<file path="config.mk">
export PLATFORM = asap7
export DESIGN_NAME = clip_controller_flat
export DESIGN_NICKNAME = d
export VERILOG_FILES = /design/src/rtl/clip_pkg.sv /design/src/rtl/clip_controller_if.sv /design/src/rtl/clip_controller_debounce.sv /design/src/rtl/clip_controller.sv /design/src/flat_wrapper.sv
export SDC_FILE = /design/constraint.sdc
export NUM_CORES = 1
export LEC_CHECK = 0
export BUFFER_PORTS_ARGS = -buffer_cell BUFx4_ASAP7_75t_R
export CAP_MARGIN = 20
export CORE_ASPECT_RATIO = 2
export CORE_MARGIN = 3
export CORE_UTILIZATION = 38
export CORNER = TC
export DETAILED_ROUTE_END_ITERATION = 10
export GPL_ROUTABILITY_DRIVEN = 0
export SETUP_SLACK_MARGIN = 30.0
export SLEW_MARGIN = 25
export SYNTH_ARGS = -nofsm -noshare
export SYNTH_HDL_FRONTEND = slang
export SYNTH_SLANG_ARGS = --single-unit
</file>
<file path="constraint.sdc">
# times in ps, capacitances in fF
create_clock -name clock_i -period 671 [get_ports clock_i]
set_input_delay 33.55 -clock clock_i [delete_from_list [all_inputs] [get_ports clock_i]]
set_output_delay 33.55 -clock clock_i [all_outputs]
set_load 0.5 [all_outputs]
</file>
<file path="src/rtl/clip_pkg.sv">
`default_nettype none
// +----------------------------------------------------------------------------+
// | clip_pkg                                                                   |
// | Shared types and constants for the clip recorder front-panel controller.  |
// | Revision: 1.0                                                              |
// +----------------------------------------------------------------------------+
package clip_pkg;

    typedef enum logic [1:0] {
        IDLE      = 2'd0,
        PLAYING   = 2'd1,
        RECORDING = 2'd2
    } clip_state_t;

    localparam int CLIP_WIDTH = 4;
    // The display driver blanks any value of 10 or more.
    localparam logic [CLIP_WIDTH-1:0] CLIP_BLANK = 4'hF;

    function automatic logic [CLIP_WIDTH-1:0] clip_next(
        input logic [CLIP_WIDTH-1:0] cur,
        input int                    num_clips
    );
        if (cur == CLIP_WIDTH'(num_clips - 1)) begin
            return '0;
        end
        return cur + CLIP_WIDTH'(1);
    endfunction

endpackage
`default_nettype wire

</file>
<file path="src/rtl/clip_controller_if.sv">
`default_nettype none
// +----------------------------------------------------------------------------+
// | clip_controller_if                                                         |
// | Front-panel buttons, audio-engine handshake and display clip numbers.     |
// | Revision: 1.0                                                              |
// +----------------------------------------------------------------------------+
interface clip_controller_if;
    import clip_pkg::*;

    logic                  btn_play_i;
    logic                  btn_record_i;
    logic                  btn_next_i;
    logic                  clip_done_i;
    logic                  play_start_o;
    logic                  record_start_o;
    logic                  stop_o;
    logic [CLIP_WIDTH-1:0] play_clip_o;
    logic [CLIP_WIDTH-1:0] record_clip_o;
    logic                  busy_o;

    // Controller side.
    modport master (
        input  btn_play_i, btn_record_i, btn_next_i, clip_done_i,
        output play_start_o, record_start_o, stop_o,
               play_clip_o, record_clip_o, busy_o
    );

    // Panel / audio-engine / display side.
    modport slave (
        output btn_play_i, btn_record_i, btn_next_i, clip_done_i,
        input  play_start_o, record_start_o, stop_o,
               play_clip_o, record_clip_o, busy_o
    );

endinterface
`default_nettype wire

</file>
<file path="src/rtl/clip_controller_debounce.sv">
`default_nettype none
// +----------------------------------------------------------------------------+
// | debounce                                                                   |
// | Two-flop synchroniser, stability counter and rising-edge press pulse.     |
// | Revision: 1.0                                                              |
// +----------------------------------------------------------------------------+
module debounce #(
    parameter int CYCLES = 4
) (
    input  wire logic clock_i,
    input  wire logic reset_i,
    input  wire logic raw_i,
    output logic      level_o,
    output logic      press_o
);

    localparam int CNT_W = $clog2(CYCLES + 1);

    logic [1:0]       sync_q, sync_d;
    logic [CNT_W-1:0] count_q, count_d;
    logic             level_q, level_d;
    logic             prev_q, prev_d;
    logic             press_q, press_d;

    always_comb begin
        sync_d  = {sync_q[0], raw_i};
        level_d = level_q;
        count_d = '0;
        // A full count means CYCLES consecutive disagreeing samples were seen.
        if (count_q == CNT_W'(CYCLES)) begin
            level_d = ~level_q;
        end else if (sync_q[1] != level_q) begin
            count_d = count_q + CNT_W'(1);
        end
        prev_d  = level_q;
        press_d = level_q & ~prev_q;
    end

    always_ff @(posedge clock_i or negedge reset_i) begin
        if (!reset_i) begin
            sync_q  <= '0;
            count_q <= '0;
            level_q <= 1'b0;
            prev_q  <= 1'b0;
            press_q <= 1'b0;
        end else begin
            sync_q  <= sync_d;
            count_q <= count_d;
            level_q <= level_d;
            prev_q  <= prev_d;
            press_q <= press_d;
        end
    end

    assign level_o = level_q;
    assign press_o = press_q;

endmodule
`default_nettype wire

</file>
<file path="src/rtl/clip_controller.sv">
`default_nettype none
// +----------------------------------------------------------------------------+
// | clip_controller                                                            |
// | Button debouncing, clip selection and IDLE/PLAYING/RECORDING control.     |
// | Revision: 1.0                                                              |
// +----------------------------------------------------------------------------+
module clip_controller
    import clip_pkg::*;
#(
    parameter int SYSTEM_FREQUENCY   = 100000000,
    parameter int DEBOUNCE_FREQUENCY = 100,
    parameter int NUM_CLIPS          = 3
) (
    input  wire logic         clock_i,
    input  wire logic         reset_i,
    clip_controller_if.master bus
);

    localparam int DEBOUNCE_CYCLES = SYSTEM_FREQUENCY / DEBOUNCE_FREQUENCY;

    logic       w_play_press;
    logic       w_record_press;
    logic       w_next_press;
    logic [2:0] w_unused_level;

    debounce #(.CYCLES(DEBOUNCE_CYCLES)) u_db_play (
        .clock_i (clock_i),
        .reset_i (reset_i),
        .raw_i   (bus.btn_play_i),
        .level_o (w_unused_level[0]),
        .press_o (w_play_press)
    );

    debounce #(.CYCLES(DEBOUNCE_CYCLES)) u_db_record (
        .clock_i (clock_i),
        .reset_i (reset_i),
        .raw_i   (bus.btn_record_i),
        .level_o (w_unused_level[1]),
        .press_o (w_record_press)
    );

    debounce #(.CYCLES(DEBOUNCE_CYCLES)) u_db_next (
        .clock_i (clock_i),
        .reset_i (reset_i),
        .raw_i   (bus.btn_next_i),
        .level_o (w_unused_level[2]),
        .press_o (w_next_press)
    );

    clip_state_t           state_q, state_d;
    logic [CLIP_WIDTH-1:0] sel_q, sel_d;
    logic [CLIP_WIDTH-1:0] active_q, active_d;
    logic                  play_start_q, play_start_d;
    logic                  record_start_q, record_start_d;
    logic                  stop_q, stop_d;
    logic                  busy_q, busy_d;
    logic [CLIP_WIDTH-1:0] play_clip_q, play_clip_d;
    logic [CLIP_WIDTH-1:0] record_clip_q, record_clip_d;

    always_comb begin
        state_d        = state_q;
        sel_d          = sel_q;
        active_d       = active_q;
        play_start_d   = 1'b0;
        record_start_d = 1'b0;
        stop_d         = 1'b0;

        case (state_q)
            IDLE: begin
                if (w_next_press) begin
                    sel_d = clip_next(sel_q, NUM_CLIPS);
                end
                // Play has priority over a simultaneous record press.
                if (w_play_press) begin
                    play_start_d = 1'b1;
                    active_d     = sel_q;
                    state_d      = PLAYING;
                end else if (w_record_press) begin
                    record_start_d = 1'b1;
                    active_d       = sel_q;
                    state_d        = RECORDING;
                end
            end
            PLAYING, RECORDING: begin
                // Engine completion beats a user abort arriving on the same edge.
                if (bus.clip_done_i) begin
                    state_d = IDLE;
                end else if (w_play_press || w_record_press) begin
                    stop_d  = 1'b1;
                    state_d = IDLE;
                end
            end
            default: begin
                state_d = IDLE;
            end
        endcase

        busy_d = (state_d != IDLE);

        case (state_d)
            PLAYING: begin
                play_clip_d   = active_d;
                record_clip_d = CLIP_BLANK;
            end
            RECORDING: begin
                play_clip_d   = CLIP_BLANK;
                record_clip_d = active_d;
            end
            default: begin
                play_clip_d   = sel_d;
                record_clip_d = sel_d;
            end
        endcase
    end

    always_ff @(posedge clock_i or negedge reset_i) begin
        if (!reset_i) begin
            state_q        <= IDLE;
            sel_q          <= '0;
            active_q       <= '0;
            play_start_q   <= 1'b0;
            record_start_q <= 1'b0;
            stop_q         <= 1'b0;
            busy_q         <= 1'b0;
            play_clip_q    <= '0;
            record_clip_q  <= '0;
        end else begin
            state_q        <= state_d;
            sel_q          <= sel_d;
            active_q       <= active_d;
            play_start_q   <= play_start_d;
            record_start_q <= record_start_d;
            stop_q         <= stop_d;
            busy_q         <= busy_d;
            play_clip_q    <= play_clip_d;
            record_clip_q  <= record_clip_d;
        end
    end

    assign bus.play_start_o   = play_start_q;
    assign bus.record_start_o = record_start_q;
    assign bus.stop_o         = stop_q;
    assign bus.busy_o         = busy_q;
    assign bus.play_clip_o    = play_clip_q;
    assign bus.record_clip_o  = record_clip_q;

endmodule
`default_nettype wire
</file>
<file path="src/flat_wrapper.sv">
// flat-port wrapper written by rule: the top's interface ports become plain ports
module clip_controller_flat import clip_pkg::*;
#(
    parameter int SYSTEM_FREQUENCY   = 100000000,
    parameter int DEBOUNCE_FREQUENCY = 100,
    parameter int NUM_CLIPS          = 3
)
  (clock_i, reset_i, bus_btn_play_i, bus_btn_record_i, bus_btn_next_i, bus_clip_done_i, bus_play_start_o, bus_record_start_o, bus_stop_o, bus_play_clip_o, bus_record_clip_o, bus_busy_o);
  clip_controller_if bus_i ();
  input  wire logic clock_i;
  input  wire logic reset_i;
  input wire logic [$bits(bus_i.btn_play_i)-1:0] bus_btn_play_i;
  input wire logic [$bits(bus_i.btn_record_i)-1:0] bus_btn_record_i;
  input wire logic [$bits(bus_i.btn_next_i)-1:0] bus_btn_next_i;
  input wire logic [$bits(bus_i.clip_done_i)-1:0] bus_clip_done_i;
  output wire logic [$bits(bus_i.play_start_o)-1:0] bus_play_start_o;
  output wire logic [$bits(bus_i.record_start_o)-1:0] bus_record_start_o;
  output wire logic [$bits(bus_i.stop_o)-1:0] bus_stop_o;
  output wire logic [$bits(bus_i.play_clip_o)-1:0] bus_play_clip_o;
  output wire logic [$bits(bus_i.record_clip_o)-1:0] bus_record_clip_o;
  output wire logic [$bits(bus_i.busy_o)-1:0] bus_busy_o;
  assign bus_i.btn_play_i = bus_btn_play_i;
  assign bus_i.btn_record_i = bus_btn_record_i;
  assign bus_i.btn_next_i = bus_btn_next_i;
  assign bus_i.clip_done_i = bus_clip_done_i;
  assign bus_play_start_o = bus_i.play_start_o;
  assign bus_record_start_o = bus_i.record_start_o;
  assign bus_stop_o = bus_i.stop_o;
  assign bus_play_clip_o = bus_i.play_clip_o;
  assign bus_record_clip_o = bus_i.record_clip_o;
  assign bus_busy_o = bus_i.busy_o;
  clip_controller #(.SYSTEM_FREQUENCY(SYSTEM_FREQUENCY), .DEBOUNCE_FREQUENCY(DEBOUNCE_FREQUENCY), .NUM_CLIPS(NUM_CLIPS)) u_core (.clock_i(clock_i), .reset_i(reset_i), .bus(bus_i));
endmodule
</file>
<file path="asap7_excerpts/config.mk">
# Some lines of asap7/config.mk
# The design's config.mk overrides what is set with ?=.
export DONT_USE_CELLS          = *x1p*_ASAP7* *xp*_ASAP7*
export DONT_USE_CELLS          += SDF* ICG*
export IO_PLACER_H             ?= M4
export IO_PLACER_V             ?= M5
export MIN_ROUTING_LAYER       ?= M2
export MIN_CLK_ROUTING_LAYER   ?= M4
export MAX_ROUTING_LAYER       ?= M7
</file>
<file path="asap7_excerpts/tech.lef">
# Some lines of asap7/lef/asap7_tech_1x_201209.lef
LAYER M2
  TYPE ROUTING ;
  DIRECTION HORIZONTAL ;
  WIDTH 0.018 ;
  PITCH 0.045 0.036 ;
END M2
LAYER M3
  TYPE ROUTING ;
  DIRECTION VERTICAL ;
  PITCH 0.036 ;
  WIDTH 0.018 ;
END M3
LAYER M4
  TYPE ROUTING ;
  DIRECTION HORIZONTAL ;
  PITCH 0.048 ;
  WIDTH 0.024 ;
END M4
LAYER M5
  TYPE ROUTING ;
  DIRECTION VERTICAL ;
  PITCH 0.048 ;
  WIDTH 0.024 ;
END M5
LAYER M6
  TYPE ROUTING ;
  DIRECTION HORIZONTAL ;
  PITCH 0.064 ;
  WIDTH 0.032 ;
END M6
LAYER M7
  TYPE ROUTING ;
  DIRECTION VERTICAL ;
  PITCH 0.064 ;
  WIDTH 0.032 ;
  TYPE ROUTING ;
  DIRECTION VERTICAL ;
END M7
# Some lines of asap7/lef/asap7sc7p5t_28_R_1x_220121a.lef
SITE asap7sc7p5t
  CLASS CORE ;
  SIZE 0.054 BY 0.270 ;
END asap7sc7p5t
</file>
<file path="asap7_excerpts/setRC.tcl">
# Some lines of asap7/setRC.tcl
# kohm/um and fF/um, for estimates until the routed wires are extracted.
set_layer_rc -layer M2 -resistance 4.62311E-02 -capacitance 1.84542E-01
set_layer_rc -layer M3 -resistance 3.63251E-02 -capacitance 1.53955E-01
set_layer_rc -layer M4 -resistance 2.03083E-02 -capacitance 1.89434E-01
set_layer_rc -layer M5 -resistance 1.93005E-02 -capacitance 1.71593E-01
set_layer_rc -layer M6 -resistance 1.18619E-02 -capacitance 1.76146E-01
set_layer_rc -layer M7 -resistance 1.25311E-02 -capacitance 1.47030E-01
set_wire_rc -signal -resistance 3.23151E-02 -capacitance 1.73323E-01
set_wire_rc -clock -resistance 5.13971E-02 -capacitance 1.44549E-01
</file>
<file path="asap7_excerpts/cells.lib">
/* Excerpt of the cell library that the flow read, with its values unchanged. It holds, for a
   selection of cell families, the type with the most instances after synthesis. Some cells of the
   worst setup path after layout are included. Some of that path's arcs have their delay table, in
   full. Of an arc's conditions, only those that set its delay on the path are kept. All files have
   the units and conditions of the first. Other cells, attributes and tables are omitted. */
/* asap7/lib/NLDM/asap7sc7p5t_INVBUF_RVT_TT_nldm_220122.lib.gz */
library (asap7sc7p5t_INVBUF_RVT_TT_nldm_211120) {
  delay_model : table_lookup;
  capacitive_load_unit (1,ff);
  leakage_power_unit : "1pW";
  time_unit : "1ps";
  voltage_unit : "1V";
  nom_temperature : 25;
  nom_voltage : 0.7;
  operating_conditions (PVT_0P7V_25C) {
    process : 1;
    temperature : 25;
    voltage : 0.7;
  }
  cell (INVx1_ASAP7_75t_R) {
    area : 0.04374;
    leakage_power () {
      value : 51.1588;
    }
    pin (Y) {
      direction : output;
      function : "!A";
    }
    pin (A) {
      direction : input;
      capacitance : 0.619928;
      rise_capacitance : 0.619928;
      fall_capacitance : 0.619647;
    }
  }
}
/* asap7/lib/NLDM/asap7sc7p5t_SEQ_RVT_TT_nldm_220123.lib */
library (asap7sc7p5t_SEQ_RVT_TT_nldm_220123) {
  lu_table_template (delay_template_7x7) {
    variable_1 : input_net_transition;
    variable_2 : total_output_net_capacitance;
  }
  cell (DFFASRHQNx1_ASAP7_75t_R) {
    area : 0.37908;
    leakage_power () {
      value : 288.555;
    }
    pin (QN) {
      direction : output;
      function : "IQN";
      timing () {
        related_pin : "CLK";
        timing_sense : non_unate;
        timing_type : rising_edge;
        cell_fall (delay_template_7x7) {
          index_1 ("5, 10, 20, 40, 80, 160, 320");
          index_2 ("0.72, 1.44, 2.88, 5.76, 11.52, 23.04, 46.08");
          values ( \
            "52.3163, 58.133, 67.2161, 80.6453, 102.26, 141.037, 216.121", \
            "54.0278, 59.8579, 68.9454, 82.3745, 103.994, 142.767, 217.848", \
            "57.3852, 63.2169, 72.3062, 85.7377, 107.359, 146.133, 221.215", \
            "63.0432, 68.8819, 77.9739, 91.4094, 113.046, 151.79, 226.828", \
            "71.2421, 77.1001, 86.1947, 99.6339, 121.274, 160.028, 235.072", \
            "82.509, 88.3227, 97.4044, 110.844, 132.466, 171.227, 246.26", \
            "97.6352, 103.419, 112.47, 125.896, 147.549, 186.348, 261.403" \
          );
        }
      }
    }
    pin (CLK) {
      direction : input;
      capacitance : 0.462899;
      rise_capacitance : 0.462899;
      fall_capacitance : 0.461096;
    }
    pin (D) {
      direction : input;
      capacitance : 0.561679;
      rise_capacitance : 0.561679;
      fall_capacitance : 0.558755;
    }
    pin (RESETN) {
      direction : input;
      capacitance : 0.73979;
      rise_capacitance : 0.73979;
      fall_capacitance : 0.737324;
    }
    pin (SETN) {
      direction : input;
      capacitance : 1.07945;
      rise_capacitance : 1.07724;
      fall_capacitance : 1.07945;
    }
    ff (IQN,IQNN) {
      clear : "!SETN";
      clocked_on : "CLK";
      next_state : "!D";
      preset : "!RESETN";
    }
  }
}
/* asap7/lib/NLDM/asap7sc7p5t_SIMPLE_RVT_TT_nldm_211120.lib.gz */
library (asap7sc7p5t_SIMPLE_RVT_TT_nldm_211120) {
  lu_table_template (delay_template_7x7_x1) {
    variable_1 : input_net_transition;
    variable_2 : total_output_net_capacitance;
  }
  cell (AND3x1_ASAP7_75t_R) {
    area : 0.08748;
    leakage_power () {
      value : 100.76;
    }
    pin (Y) {
      direction : output;
      function : "(A * B * C)";
    }
    pin (A) {
      direction : input;
      capacitance : 0.589755;
      rise_capacitance : 0.589102;
      fall_capacitance : 0.589755;
    }
    pin (B) {
      direction : input;
      capacitance : 0.553015;
      rise_capacitance : 0.553015;
      fall_capacitance : 0.541101;
    }
    pin (C) {
      direction : input;
      capacitance : 0.55229;
      rise_capacitance : 0.55229;
      fall_capacitance : 0.539277;
    }
  }
  cell (NAND2x1_ASAP7_75t_R) {
    area : 0.08748;
    leakage_power () {
      value : 91.2355;
    }
    pin (Y) {
      direction : output;
      function : "(!A) + (!B)";
    }
    pin (A) {
      direction : input;
      capacitance : 0.990183;
      rise_capacitance : 0.990183;
      fall_capacitance : 0.953971;
    }
    pin (B) {
      direction : input;
      capacitance : 0.990331;
      rise_capacitance : 0.988843;
      fall_capacitance : 0.990331;
    }
  }
  cell (OR3x1_ASAP7_75t_R) {
    area : 0.08748;
    leakage_power () {
      value : 98.7865;
    }
    pin (Y) {
      direction : output;
      function : "(A) + (B) + (C)";
    }
    pin (A) {
      direction : input;
      capacitance : 0.591509;
      rise_capacitance : 0.591509;
      fall_capacitance : 0.589412;
    }
    pin (B) {
      direction : input;
      capacitance : 0.553062;
      rise_capacitance : 0.541743;
      fall_capacitance : 0.553062;
    }
    pin (C) {
      direction : input;
      capacitance : 0.553348;
      rise_capacitance : 0.540973;
      fall_capacitance : 0.553348;
    }
  }
  cell (OR5x1_ASAP7_75t_R) {
    area : 0.11664;
    pin (Y) {
      direction : output;
      function : "(A) + (B) + (C) + (D) + (E)";
      timing () {
        related_pin : "E";
        timing_sense : positive_unate;
        timing_type : combinational;
        cell_fall (delay_template_7x7_x1) {
          index_1 ("5, 10, 20, 40, 80, 160, 320");
          index_2 ("0.72, 1.44, 2.88, 5.76, 11.52, 23.04, 46.08");
          values ( \
            "45.4282, 49.9858, 57.2298, 69.0952, 89.6148, 127.793, 202.651", \
            "46.5301, 51.051, 58.3369, 70.1981, 90.7104, 128.885, 203.747", \
            "48.4148, 52.9409, 60.2208, 72.0801, 92.6114, 130.787, 205.631", \
            "51.6454, 56.1852, 63.4548, 75.3126, 95.836, 134.026, 208.878", \
            "56.4926, 61.1164, 68.4875, 80.4544, 101.062, 139.182, 214.048", \
            "62.7173, 67.5539, 75.1443, 87.3886, 108.389, 146.953, 221.826", \
            "71.0968, 76.2651, 84.3625, 97.1768, 118.579, 157.382, 232.573" \
          );
        }
      }
    }
    pin (A) {
      direction : input;
      capacitance : 0.516661;
      rise_capacitance : 0.516661;
      fall_capacitance : 0.515297;
    }
    pin (B) {
      direction : input;
      capacitance : 0.469667;
      rise_capacitance : 0.458156;
      fall_capacitance : 0.469667;
    }
    pin (C) {
      direction : input;
      capacitance : 0.468006;
      rise_capacitance : 0.456165;
      fall_capacitance : 0.468006;
    }
    pin (D) {
      direction : input;
      capacitance : 0.468636;
      rise_capacitance : 0.457041;
      fall_capacitance : 0.468636;
    }
    pin (E) {
      direction : input;
      capacitance : 0.505944;
      rise_capacitance : 0.493509;
      fall_capacitance : 0.505944;
    }
  }
  cell (XOR2x2_ASAP7_75t_R) {
    area : 0.16038;
    pin (Y) {
      direction : output;
      function : "(A * !B) + (!A * B)";
      timing () {
        related_pin : "B";
        timing_sense : negative_unate;
        timing_type : combinational;
        when : "A";
        cell_rise (delay_template_7x7_x1) {
          index_1 ("5, 10, 20, 40, 80, 160, 320");
          index_2 ("1.44, 2.88, 5.76, 11.52, 23.04, 46.08, 92.16");
          values ( \
            "32.5345, 36.3248, 42.84, 54.7157, 77.7193, 123.356, 214.509", \
            "34.2749, 38.0655, 44.5554, 56.4433, 79.4343, 125.095, 216.234", \
            "37.7394, 41.5295, 48.0387, 59.902, 82.9035, 128.555, 219.702", \
            "43.6157, 47.4716, 53.9766, 65.8144, 88.7999, 134.452, 225.6", \
            "52.0016, 55.7896, 62.2897, 74.1808, 97.1982, 142.854, 233.986", \
            "63.9462, 67.7605, 74.2719, 86.1931, 109.219, 154.952, 246.014", \
            "81.2097, 85.0174, 91.5746, 103.507, 126.559, 172.199, 263.328" \
          );
        }
      }
    }
    pin (A) {
      direction : input;
      capacitance : 0.920837;
      rise_capacitance : 0.839147;
      fall_capacitance : 0.920837;
    }
    pin (B) {
      direction : input;
      capacitance : 0.972031;
      rise_capacitance : 0.972031;
      fall_capacitance : 0.964337;
    }
  }
}
</file>
# The excerpt's cells in the synthesized netlist
# synth_cells_by_type
cell_type,count,area_um2
DFFASRHQNx1,97,36.771
AND3x1,45,3.937
INVx1,38,1.662
NAND2x1,34,2.974
OR3x1,31,2.712
XOR2x2,21,3.368
OR5x1,7,0.816
types not in the excerpt (20),121,12.510
all cells,394,64.750

# Cell delays on the worst setup path of the routed design
# Extracted parasitics: loads include the wires, and delays are computed at the effective capacitance, not at the whole load.
# layout_launch
path_kind,register -> register
launch_clk_at_ps,66.6
# layout_arcs
cell_type,pins,edges,input_wire_delay_ps,input_slew_ps,output_load_fF,cell_delay_ps
DFFASRHQNx1,CLK to QN,rise to fall,0.0,28.5,4.59,82.5
OR5x1,E to Y,fall to fall,0.5,51.9,4.55,71.7
OR4x1,C to Y,fall to fall,0.4,45.0,9.80,78.0
OR3x1,C to Y,fall to fall,2.5,79.8,2.75,49.4
XOR2x2,B to Y,fall to rise,0.2,27.1,0.56,37.5
AND2x2,B to Y,rise to rise,0.0,9.5,0.63,18.8
# layout_path_end
arrival_time_ps,408.0
t_required_ps,720.8
path_slack_ps,312.8

==> impl_metrics.env <==
export IMPL_fp_dieH_um=24.5
export IMPL_avgSynthCellArea_um2=0.164
export IMPL_io_pins=18
export IMPL_rsz0062_at_grt="no"
export IMPL_cts_num_sinks=97
export IMPL_holdWs_ps=5.04
export IMPL_drc=0
export IMPL_status="completed"
export IMPL_cts_max_level=3
export IMPL_hp_class="in2reg"
export IMPL_dp_slack_ps=321
export IMPL_clk_pin_slew_worst_paths_ps=30
export IMPL_fin_worst_skew_ps=5.29
export IMPL_leakagePower_nw=51.5
export IMPL_drive_above_1_share_pct=23.0
export IMPL_tightest_slew_ps=179
export IMPL_grt_use_m3_pct=7.80
export IMPL_swShare_pct=33.3
export IMPL_num_rows=67
export IMPL_setup_violations_final=0
export IMPL_setup_slack_ps=313
export IMPL_grt_pass1_wl_mm=1.74
export IMPL_cp_max_fo=12
export IMPL_final_nets=531
export IMPL_crit_chain="OR5x1, OR4x1, OR3x1, XOR2x2, AND2x2"
export IMPL_core_area_um2=166
export IMPL_finalCriticalPeriod_ps=358
export IMPL_grt_most_used_layer="M3"
export IMPL_cts_root_buf="BUFx4"
export IMPL_syn_to_final_growth_pct=18.8
export IMPL_dr_total_vias=3800
export IMPL_io_buffers=17
export IMPL_critPathLaunchType="flop"
export IMPL_routed_wl_mm=1.03
export IMPL_cts_setup_buffers=0
export IMPL_initialDrtViolationCount=54
export IMPL_clkPwrFrac_pct=46.1
export IMPL_crit_family="simple AND/OR/NAND/NOR gates"
export IMPL_grt_pass1_vias=3621
export IMPL_ant_nets=0
export IMPL_clkLatencyLatePin_ps=67
export IMPL_cts_resized=0
export IMPL_netlist_area_um2=64.8
export IMPL_cp_slowest_stage_delay_ps=82
export IMPL_slew_headroom_pct=44.1
export IMPL_m4_usage_pct=0.966
export IMPL_die_w_um=15.2
export IMPL_place_hpwl_um=754
export IMPL_initial_core_util_pct=39.0
export IMPL_synth_largest_area_cell="DFFASRHQNx1"
export IMPL_cts_tree="built"
export IMPL_vdd_drop_max_mv=0.936
export IMPL_firstDrtPassIters=2
export IMPL_ys_seq_area_share_pct=56.8
export IMPL_antenna_cells=0
export IMPL_placed_cell_area_um2=74.0
export IMPL_synthArstFlopShare_pct=100
export IMPL_cp_slowest_cell="DFFASRHQNx1"
export IMPL_combPwrFrac_pct=7.4
export IMPL_gr_total_overflow=0
export IMPL_clk_path_buf_depth=2
export IMPL_path_class="reg2reg"
export IMPL_seq_power_share_pct=46.5
export IMPL_synth_cell_types=27
export IMPL_slew_violations=0
export IMPL_nFillCells=828
export IMPL_yosys_warnings=1
export IMPL_most_common_layout_cells="DFFASRHQNx1, TIEHIx1, AND3x1, INVx1, NAND2x1"
export IMPL_via_per_inst=5.72
export IMPL_drv_cap=0
export IMPL_final_cells=664
export IMPL_p_switching_uw=71.8
export IMPL_use_m2_pct=6.95
export IMPL_period_share_pct=53.4
export IMPL_hold_viol=0
export IMPL_timing_fmax_ghz=2.79
export IMPL_die_area_um2=373
export IMPL_path_buf_inv=0
export IMPL_final_setup_tns_ps=0
export IMPL_power_density_nw_per_um2=2800
export IMPL_finalPower_uw=216
export IMPL_cp_required_ps=721
export IMPL_p_int_uw=144
export IMPL_arrival_ps=408
export IMPL_grt_usage_pct=3.52
export IMPL_synth_ff_type="DFFASRHQNx1"
export IMPL_wl_per_cell_um=1.55
export IMPL_cts_buffers=9
export IMPL_utilization_pct=46.3
export IMPL_synthTopCellsByArea="DFFASRHQNx1, AND3x1, XOR2x2"
export IMPL_yosys_register_bits=97
export IMPL_grt_max_degree=57
export IMPL_netlist_instances=394
export IMPL_place_inst=635
export IMPL_design_area_um2=77.0
export IMPL_end_kind="flop"
export IMPL_synth_top_area_share_pct=56.8
registers in the layout, summed over array words and instances, names as in the netlist, 4 cells and up:
name	cells
u_core.u_db_next.count_q	20
u_core.u_db_play.count_q	20
u_core.u_db_record.count_q	20
u_core.active_q	4
u_core.bus.play_clip_o	4
u_core.bus.record_clip_o	4
u_core.sel_q	4
final cells by class:
type	instances	area [um^2]	share of cell area (%)
flip-flops and latches	97	36.8	47.8
multi-input cells	251	25.6	33.3
tie cells	97	4.24	5.51
well taps	134	3.91	5.08
repair buffers	31	2.77	3.60
inverters	38	1.66	2.16
clock buffers	12	1.37	1.78
clock inverters	4	0.612	0.796
worst reg2reg max path, stage delays in order, from the launching register on:
cell,delay (ps)
DFFASRHQNx1,82
OR5x1,72
OR4x1,78
OR3x1,52
XOR2x2,38
AND2x2,19
power by group through the flow:
| stage | combinational (mW) | clock (mW) | sequential [mW] |
|---|---|---|---|
| 4_1_cts | 0.0158 | 0.102 | 0.100 |
| 2_1_floorplan | 0.0101 | 0 | 0.103 |
| 5_1_grt | 0.0173 | 0.107 | 0.100 |
| 6_report | 0.0160 | 0.0994 | 0.100 |
| 3_5_place_dp | 0.0147 | 0 | 0.104 |
| 3_3_place_gp | 0.0147 | 0 | 0.104 |
layer usage:
metal  routed length [um]  part of all wire (%)
M3                    581                    56
M2                    382                    37
M4                     45                   4.4
M5                     22                   2.1
M6                      0                     0
M7                      0                     0
timing repair:
item | in CTS | in global routing
hold endpoints to repair | 45 | 2
hold buffers | 11 | 2
setup endpoints to repair | 0 | 0
worst paths after layout:
kind / from / to / slack [ps] / cells after the start
worst max-delay path: u_core.u_db_record.count_q[0] / u_core.u_db_record.count_q[12] / 313 / 5
worst min-delay path: bus_btn_play_i / u_core.u_db_play.sync_q[0] / 5 / 3
worst max register to register: u_core.u_db_record.count_q[0] / u_core.u_db_record.count_q[12] / 313 / 5
worst min register to register: u_core.u_db_next.sync_q[0] / u_core.u_db_next.sync_q[1] / 45 / 1
max in group asynchronous: reset_i / u_core.u_db_record.count_q[0] / 554 / 5
min in group asynchronous: reset_i / u_core.u_db_next.sync_q[0] / 10 / 4
Yosys cell counts (3+ instances only):
| cell type | count |
|---|---|
| OR5x1 | 7 |
| XNOR2x2 | 5 |
| OA211x2 | 4 |
| DFFASRHQNx1 | 97 |
| AND3x1 | 45 |
| BUFx2 | 5 |
| OAI21x1 | 17 |
| AND2x2 | 26 |
| OR3x1 | 31 |
| OR4x1 | 9 |
| OA21x2 | 5 |
| NAND2x1 | 34 |
| AO21x1 | 9 |
| AND5x1 | 3 |
| INVx1 | 38 |
| XOR2x2 | 21 |
| OR2x2 | 11 |
| AOI21x1 | 6 |
| AND4x1 | 7 |
| NOR2x1 | 4 |
logic make-up after synthesis:
group	share of synthesized area (%)
flip-flops	56.8
other	0.0676
XOR/XNOR	6.71
AO/OA/AOI/OAI	7.59
AND/OR/NAND/NOR	25.3
buffers and inverters	3.58
Note: power is estimated with default switching activity, not from simulation.
